### config.mk
export PLATFORM = ihp-sg13g2
export DESIGN_NAME = adc_spi_responder
export DESIGN_NICKNAME = d
export VERILOG_FILES = /design/src/rtl/adc_spi_responder.sv
export SDC_FILE = /design/constraint.sdc
export NUM_CORES = 1
export LEC_CHECK = 0
export BUFFER_PORTS_ARGS = -buffer_cell sg13g2_buf_4
export CORE_ASPECT_RATIO = 1.25
export CORE_MARGIN = 24
export CORE_UTILIZATION = 50
export CTS_BUF_LIST = sg13g2_buf_4
export DETAILED_ROUTE_END_ITERATION = 8
export GPL_TIMING_DRIVEN = 0
export MAX_ROUTING_LAYER = Metal4
export PLACE_DENSITY = 0.77
export SYNTH_ARGS = -nofsm -noshare
export SYNTH_HDL_FRONTEND = slang
export SYNTH_SLANG_ARGS = --single-unit
### constraint.sdc
create_clock -name clk_clk -period 3.7 [get_ports clk_clk]
set_input_delay 0.555 -clock clk_clk [delete_from_list [all_inputs] [get_ports clk_clk]]
set_output_delay 0.555 -clock clk_clk [all_outputs]
set_load 0.01 [all_outputs]
### src/rtl/adc_spi_responder.sv
// Converter-side model of the ADC's 4-wire SPI link: synchronizes the controller's pins,
// decodes the next-channel address from din and shifts 12-bit samples out on dout.
module adc_spi_responder #(
  parameter int          SYNC_STAGES  = 2,
  parameter logic [11:0] RESET_SAMPLE = 12'h000
) (
  input  logic        clk_clk,
  input  logic        reset_reset,
  input  logic        adc_sclk,
  input  logic        adc_cs_n,
  input  logic        adc_din,
  output logic        adc_dout,
  input  logic        wr_en,
  input  logic [2:0]  wr_addr,
  input  logic [11:0] wr_data,
  output logic        frame_done,
  output logic        frame_abort,
  output logic [2:0]  active_channel,
  output logic [1:0]  fsm_state
);

  typedef enum logic [1:0] {
    WAIT_HIGH = 2'd0,
    IDLE      = 2'd1,
    ACTIVE    = 2'd2,
    DONE      = 2'd3
  } state_t;

  logic [SYNC_STAGES-1:0] sclk_s, cs_s, din_s;
  logic                   sclk_p, cs_p, din_p, din_a;
  logic                   sclk_rise, sclk_fall, cs_rise, cs_fall;
  logic [SYNC_STAGES+1:0] primed;

  // Edge pulses are registered, so din is delayed to line up with them.
  always_ff @(posedge clk_clk or posedge reset_reset) begin
    if (reset_reset) begin
      sclk_s    <= '1;
      cs_s      <= '1;
      din_s     <= '0;
      sclk_p    <= 1'b1;
      cs_p      <= 1'b1;
      din_p     <= 1'b0;
      din_a     <= 1'b0;
      sclk_rise <= 1'b0;
      sclk_fall <= 1'b0;
      cs_rise   <= 1'b0;
      cs_fall   <= 1'b0;
      primed    <= '0;
    end else begin
      sclk_s    <= {sclk_s[SYNC_STAGES-2:0], adc_sclk};
      cs_s      <= {cs_s[SYNC_STAGES-2:0], adc_cs_n};
      din_s     <= {din_s[SYNC_STAGES-2:0], adc_din};
      sclk_p    <= sclk_s[SYNC_STAGES-1];
      cs_p      <= cs_s[SYNC_STAGES-1];
      din_p     <= din_s[SYNC_STAGES-1];
      din_a     <= din_p;
      sclk_rise <= sclk_s[SYNC_STAGES-1] & ~sclk_p;
      sclk_fall <= ~sclk_s[SYNC_STAGES-1] & sclk_p;
      cs_rise   <= cs_s[SYNC_STAGES-1] & ~cs_p;
      cs_fall   <= ~cs_s[SYNC_STAGES-1] & cs_p;
      primed    <= {primed[SYNC_STAGES:0], 1'b1};
    end
  end

  // Write port: a single-cycle strobe, no backpressure; wr_en is sampled every clock.
  logic [11:0] sample [8];

  always_ff @(posedge clk_clk or posedge reset_reset) begin
    if (reset_reset) begin
      for (int i = 0; i < 8; i++) sample[i] <= RESET_SAMPLE;
    end else if (wr_en) begin
      sample[wr_addr] <= wr_data;
    end
  end

  state_t      state, state_nxt;
  logic        dout_nxt, done_nxt, abort_nxt;
  logic [3:0]  rcnt, rcnt_nxt, tx_idx;
  logic [15:0] tx_shift, tx_nxt, rx_shift, rx_nxt, rx_new;
  logic [2:0]  next_ch, next_ch_nxt, act_nxt;

  assign fsm_state = state;
  assign rx_new    = {rx_shift[14:0], din_a};
  assign tx_idx    = 4'd15 - rcnt;

  always_ff @(posedge clk_clk or posedge reset_reset) begin
    if (reset_reset) begin
      state          <= WAIT_HIGH;
      adc_dout       <= 1'b0;
      frame_done     <= 1'b0;
      frame_abort    <= 1'b0;
      rcnt           <= '0;
      tx_shift       <= '0;
      rx_shift       <= '0;
      next_ch        <= '0;
      active_channel <= '0;
    end else begin
      state          <= state_nxt;
      adc_dout       <= dout_nxt;
      frame_done     <= done_nxt;
      frame_abort    <= abort_nxt;
      rcnt           <= rcnt_nxt;
      tx_shift       <= tx_nxt;
      rx_shift       <= rx_nxt;
      next_ch        <= next_ch_nxt;
      active_channel <= act_nxt;
    end
  end

  always_comb begin
    state_nxt   = state;
    dout_nxt    = adc_dout;
    done_nxt    = 1'b0;
    abort_nxt   = 1'b0;
    rcnt_nxt    = rcnt;
    tx_nxt      = tx_shift;
    rx_nxt      = rx_shift;
    next_ch_nxt = next_ch;
    act_nxt     = active_channel;
    case (state)
      WAIT_HIGH: begin
        dout_nxt = 1'b0;
        // Wait until the reset values have been flushed out of the cs_n chain.
        if (primed[SYNC_STAGES+1] && cs_p) state_nxt = IDLE;
      end
      IDLE: begin
        dout_nxt = 1'b0;
        if (cs_fall) begin
          state_nxt = ACTIVE;
          act_nxt   = next_ch;
          tx_nxt    = {4'b0000, sample[next_ch]};
          rx_nxt    = '0;
          rcnt_nxt  = '0;
        end
      end
      ACTIVE: begin
        if (cs_rise) begin
          state_nxt = IDLE;
          abort_nxt = 1'b1;
          dout_nxt  = 1'b0;
        end else if (sclk_rise) begin
          rx_nxt   = rx_new;
          rcnt_nxt = rcnt + 4'd1;
          if (rcnt == 4'd15) begin
            next_ch_nxt = rx_new[13:11];
            done_nxt    = 1'b1;
            state_nxt   = DONE;
          end
        end else if (sclk_fall && rcnt != 4'd0) begin
          dout_nxt = tx_shift[tx_idx];
        end
      end
      DONE: begin
        if (cs_rise) begin
          state_nxt = IDLE;
          dout_nxt  = 1'b0;
        end else if (sclk_fall) begin
          dout_nxt = 1'b0;
        end
      end
    endcase
  end

endmodule

==> results of run 1 <==
registers in the layout, indices dropped and copies added (netlist names):
register        flops
sample             96
rx_shift           13
tx_shift           12
primed              4
rcnt                4
active_channel      3
next_ch             3
cs_s                2
din_s               2
fsm_state           2
sclk_s              2
adc_dout            1
cs_fall             1
cs_p                1
cs_rise             1
din_a               1
din_p               1
frame_abort         1
frame_done          1
sclk_fall           1
sclk_p              1
sclk_rise           1
per-stage QoR:
stage | util | cells | power, W | setup TNS [ps] | area (sq um)
6_report | 0.570 | 604 | 0.00413 | 0 | 13500
5_1_grt | 0.570 | 604 | 0.00429 | 0 | 13500
4_1_cts | 0.570 | 604 | 0.00415 | 0 | 13500
3_5_place_dp | 0.539 | 549 | 0.00325 | 0 | 12800
3_3_place_gp | 0.524 | 500 | 0.00322 | -62590 | 12400
2_1_floorplan | - | 484 | 0.00312 | 0 | 12200
cells by family after synthesis:
family / share of synthesized area
muxes: 0.237
AOI/OAI and AO/OA: 0.0392
and+or+nand+nor: 0.0589
other: 0.000597
buffers and inverters: 0.0446
DFF: 0.620
cell usage after synthesis, drive strengths merged:
master | count | area share
nand3 | 16 | 0.012
a22oi | 1 | 0.00089
nand2b | 5 | 0.0042
nand3b | 1 | 0.0010
a21oi | 15 | 0.011
nor3 | 5 | 0.0037
inv | 22 | 0.0098
a21o | 1 | 0.0010
buf | 44 | 0.035
and3 | 2 | 0.0021
nor2 | 8 | 0.0048
and4 | 1 | 0.0012
nand4 | 3 | 0.0027
nand2 | 18 | 0.011
tiehi | 1 | 0.00060
and2 | 2 | 0.0015
dfrbpq | 154 | 0.62
o21ai | 35 | 0.026
mux4 | 26 | 0.081
nor2b | 19 | 0.014
nor4 | 1 | 0.00089
mux2 | 104 | 0.16
per-layer routing:
metal   GRT usage  routed length [um]
Metal5          -                   0
Metal2      0.177               11100
Metal3     0.0959                8250
Metal4   0.000649                 345
power by group:
group	switching [W]	internal (W)	total (W)
Combinational	0.000205	0.000281	0.000487
Clock	0.000414	0.000488	0.000903
Sequential	0.000107	0.00264	0.00274
Total	0.000727	0.00341	0.00413
final timing paths:
path	start	to	slack (ps)	depth (start not counted)
hold reg to reg	primed[1]$_DFF_PP0_	primed[2]$_DFF_PP0_	200	0
setup / recovery	fsm_state[0]$_DFFE_PP0P_	rx_shift[0]$_DFFE_PP0P_	2140	9
setup reg to reg	fsm_state[0]$_DFFE_PP0P_	rx_shift[0]$_DFFE_PP0P_	2140	9
min in group asynchronous	reset_reset	sample[90]$_DFFE_PP0P_	790	4
hold / removal	primed[1]$_DFF_PP0_	primed[2]$_DFF_PP0_	200	0
max in group asynchronous	reset_reset	rcnt[0]$_DFFE_PP0P_	2350	6
cell type report:
type,instances,area (sq um),share of cell area
flip-flops and latches,154,7540,0.559
inverters,22,120,0.00887
multi-input cells,263,4070,0.302
clock buffers,49,711,0.0527
plain buffers,44,423,0.0313
repair buffers,65,588,0.0436
tie cells,1,7.26,0.000538
clock inverters,6,32.7,0.00242
==> reports/qor.txt, run 1 <==
critical path required time: 3950 ps
syn nets: 505
post-synthesis sequential area ratio: 0.620
initial drt markers: 260
Cells after Synth: 484
fmax: 639 MHz
gr usage total: 0.0916
Setup WS pre-CTS: 1910 ps
WP data arrival: 1820 ps
core footprint: 0.0237 sq mm
DRT Pass-1 Iters: 4
failing checks: max-fanout violations
most frequent cells in the layout: dfrbpq_1 (154), mux2_1 (104), buf_1 (74)
post-route ant nets: 0
share of cells above drive strength 1: 0.141
# diodes: 0
Tapcells: 0
GPL Wtd Cong: 0.563
Tmin final: 1560 ps
initial antenna violation count: 0
Syn Area/Cell: 25.1 sq um
Yosys cell types: 26
setup ws final: 2140 ps
leading cell type in the layout, fill and taps excluded: dfrbpq_1
CTS buffer count: 49
CP max-delay cell: dfrbpq_1
Worst Tran Pin Value: 432 ps
CP peak stage delay: 220 ps
Root Buffer: buf_4
synth warn: 1
Slew headroom: 0.828
Resize count post-CTS: 0
setup bufs post-CTS: 0
Worst Path Class, Setup: reg2reg
I/O pins: 29
max-fanout violation count: 1
P_leak: 727 nW
Vias/cell: 6.84
CTS tree: built
RSZ-0062 raised after global routing: no
H-tree levels: 5
Peak supply drop: 0.00236 V
WP buf/inv: 4
Hold-fix buffers, CTS: 0
critical-path cell list: nand2b_2 > o21ai_1 > and2_1 > buf_8 > buf_1 > buf_8 > buf_1 > nand3_1 > o21ai_1
CP Capture Type: flip-flop
Final setup viols: 0
Worst Hold Margin: 195 ps
Hold WC Path Type: reg2reg
Initial Util: 0.514
DR vias: 4132
vias in the first global route: 4591
Final period util: 0.423
# fillers: 1177
clock skew: 16.9 ps
Startpoint Class: flip-flop
# Max-Cap Violations: 0
status: finished, violations left
routed len/inst: 32.6 um
area delta synth->final: 10.9%
clk sink count: 154
row cnt: 45
clk slew on worst S/H paths: 40 ps
CP top delay family: buffers and inverters
largest net degree at the start of global routing: 17
Slew Limit Fails: 0
clock network latency to the later pin of the worst-skew pair: 400 ps
Pwr Density: 306 mW/mm^2
Clock Tree Buf Depth: 3
chip width: 188 um
GRT overflow: 0
flops & latches, synth: 154
Fin. Hold Viols: 0
Buffers on Ports: 16
die area: 0.0417 sq mm
first-pass GRT wire length: 31.7 mm
fin nets: 621
Detailed Place HPWL: 14.2 mm
DRC Markers: 0
final WL: 19.7 mm
die height: 222 um
Post-Syn Area: 0.0122 sq mm
CP Max Fanout: 8
Note: power is estimated with default switching activity, not from simulation.
==> run 2: changes to the inputs <==
==> constraint.sdc (replaced) <==
create_clock -name clk_clk -period 1.5 [get_ports clk_clk]
set_input_delay 0.225 -clock clk_clk [delete_from_list [all_inputs] [get_ports clk_clk]]
set_output_delay 0.225 -clock clk_clk [all_outputs]
set_load 0.01 [all_outputs]
==> reports/qor.txt, run 2 (synthesis gave the netlist of run 1 again) <==
status: finished, violations left (unchanged)
failing checks: max-fanout violations (unchanged)
WP buf/inv: 6 (was 4)
setup TNS: 0 ps (unchanged)
final WL: 20.1 mm (was 19.7 mm)
clk slew on worst S/H paths: 40 ps (about the same)
vias in the first global route: 4570 (was 4591)
Hold WC Path Type: in2reg (was reg2reg)
RSZ-0062 raised after global routing: no (unchanged)
Peak supply drop: 0.00676 V (was 0.00236 V)
area delta synth->final: 11.6% (was 10.9%)
DRC Markers: 0 (unchanged)
DR vias: 4199 (was 4132)
Fin. Hold Viols: 0 (unchanged)
CTS buffer count: 49 (unchanged)
Top Registers: sample x96, rx_shift x13, tx_shift x12 (unchanged)
Largest Register: sample (unchanged)
Worst Tran Pin Value: 357 ps (was 432 ps)
post-route ant nets: 0 (unchanged)
WP data arrival: 1640 ps (was 1820 ps)
area post-placement: 0.0128 sq mm (about the same)
CTS tree: built (unchanged)
initial antenna violation count: 0 (unchanged)
gr usage total: 0.0921 (was 0.0916)
critical path required time: 1740 ps (was 3950 ps)
Slew Limit Fails: 0 (unchanged)
clock skew: 12.5 ps (was 16.9 ps)
die area: 0.0417 sq mm (unchanged)
flop2flop setup slack: 100 ps (was 2140 ps)
setup ws final: 97.0 ps (was 2140 ps)
P_leak: 725 nW (was 727 nW)
Vias/cell: 6.89 (was 6.84)
first-pass GRT wire length: 31.5 mm (was 31.7 mm)
H-tree levels: 5 (unchanged)
# diodes: 0 (unchanged)
chip width: 188 um (unchanged)
share of cells above drive strength 1: 0.148 (was 0.141)
Final period util: 0.935 (was 0.423)
critical-path cell list: buf_8 > nor2b_1 > buf_2 > nand2b_1 > and2_1 > buf_8 > buf_2 > buf_4 > buf_1 > o21ai_1 (was nand2b_2 > o21ai_1 > and2_1 > buf_8 > buf_1 > buf_8 > buf_1 > nand3_1 > o21ai_1)
CP Max Fanout: 8 (unchanged)
Setup WS pre-CTS: -18.9 ps (was 1910 ps)
Buffers on Ports: 16 (unchanged)
Overall Power: 0.0102 W (was 0.00413 W)
largest net degree at the start of global routing: 17 (unchanged)
Slew headroom: 0.858 (was 0.828)
Pwr Density: 752 mW/mm^2 (was 306 mW/mm^2)
Startpoint Class: flip-flop (unchanged)
max-fanout violation count: 1 (unchanged)
Largest register FFs: 96 (unchanged)
design area: 0.0136 sq mm (was 0.0135 sq mm)
Final setup viols: 0 (unchanged)
routed len/inst: 33.0 um (was 32.6 um)
CP max-delay cell: dfrbpq_1 (unchanged)
Detailed Place HPWL: 14.2 mm (about the same)
CP Capture Type: flip-flop (unchanged)
clock network latency to the later pin of the worst-skew pair: 380 ps (was 400 ps)
CP peak stage delay: 210 ps (was 220 ps)
Tapcells: 0 (unchanged)
Clock Tree Buf Depth: 3 (unchanged)
leading cell type in the layout, fill and taps excluded: dfrbpq_1 (unchanged)
clk sink count: 154 (unchanged)
DRT Pass-1 Iters: 4 (unchanged)
Initial Util: 0.514 (unchanged)
Tmin final: 1400 ps (was 1560 ps)
I/O pins: 29 (unchanged)
GRT overflow: 0 (unchanged)
most frequent cells in the layout: dfrbpq_1 (154), mux2_1 (104), buf_1 (72) (was dfrbpq_1 (154), mux2_1 (104), buf_1 (74))
Root Buffer: buf_4 (unchanged)
GPL Wtd Cong: 0.564 (was 0.563)
initial drt markers: 236 (was 260)
Worst Path Class, Setup: reg2reg (unchanged)
CP top delay family: buffers and inverters (unchanged)
# Max-Cap Violations: 0 (unchanged)
fin nets: 626 (was 621)
row cnt: 45 (unchanged)
core footprint: 0.0237 sq mm (unchanged)
fmax: 713 MHz (was 639 MHz)
die height: 222 um (unchanged)
post-layout util: 0.573 (was 0.570)
-- run 2: worst register-to-register path, stage by stage (launching register included) --
cell and delay (ps):
dfrbpq_1 210, buf_8 90, nor2b_1 90, buf_2 130
nand2b_1 90, and2_1 100, buf_8 80, buf_2 110
buf_4 100, buf_1 140, o21ai_1 120
-- run 2: cell type report --
class | instances | area [sq um]
plain buffers | 44 | 423
clock buffers | 49 | 711
clock inverters | 6 | 32.7
fillers | 1152 | 10100
inverters | 22 | 125
multi-input cells | 263 | 4070
flip-flops and latches | 154 | 7540
tie cells | 1 | 7.26
repair buffers | 70 | 659
-- run 2: worst paths after layout --
path	from	to	cells after the start
min	wr_data[1]	sample[37]$_DFFE_PP0P_	2
max reg2reg	fsm_state[1]$_DFFE_PP0P_	rx_shift[9]$_DFFE_PP0P_	10
min reg2reg	din_p$_DFF_PP0_	din_a$_DFF_PP0_	0
min in group asynchronous	reset_reset	rx_shift[5]$_DFFE_PP0P_	4
max	fsm_state[1]$_DFFE_PP0P_	rx_shift[9]$_DFFE_PP0P_	10
max in group asynchronous	reset_reset	din_p$_DFF_PP0_	6
-- run 2: through the flow --
step,hold slack [ps],cells
6_report,129,609
5_1_grt,107,609
4_1_cts,114,606
2_1_floorplan,184,484
3_3_place_gp,185,500
3_5_place_dp,184,548
-- run 2: metal layers --
layer,wire length [um],vias up,GRT usage
Metal1,-,2104,-
Metal2,10800,1999,0.172
Metal3,8590,96,0.0992
Metal4,732,0,0.00249
Metal5,0,-,-
-- run 2: power breakdown --
part           switching [W]  internal, W  total [W]
Sequential          0.000265      0.00650    0.00677
Combinational       0.000508     0.000710    0.00122
Clock                0.00102      0.00120    0.00223
Total                0.00180      0.00842     0.0102
-- run 2: repair_timing --
| item | CTS | global route |
|---|---|---|
| cloned | 0 | 0 |
| setup buffers | 0 | 3 |
| hold endpoints to repair | 3 | 0 |
| endpoints found under the setup margin | 9 | 7 |
| pin swaps | 0 | 1 |
| hold buffers | 3 | 0 |
| gates resized for setup | 3 | 1 |
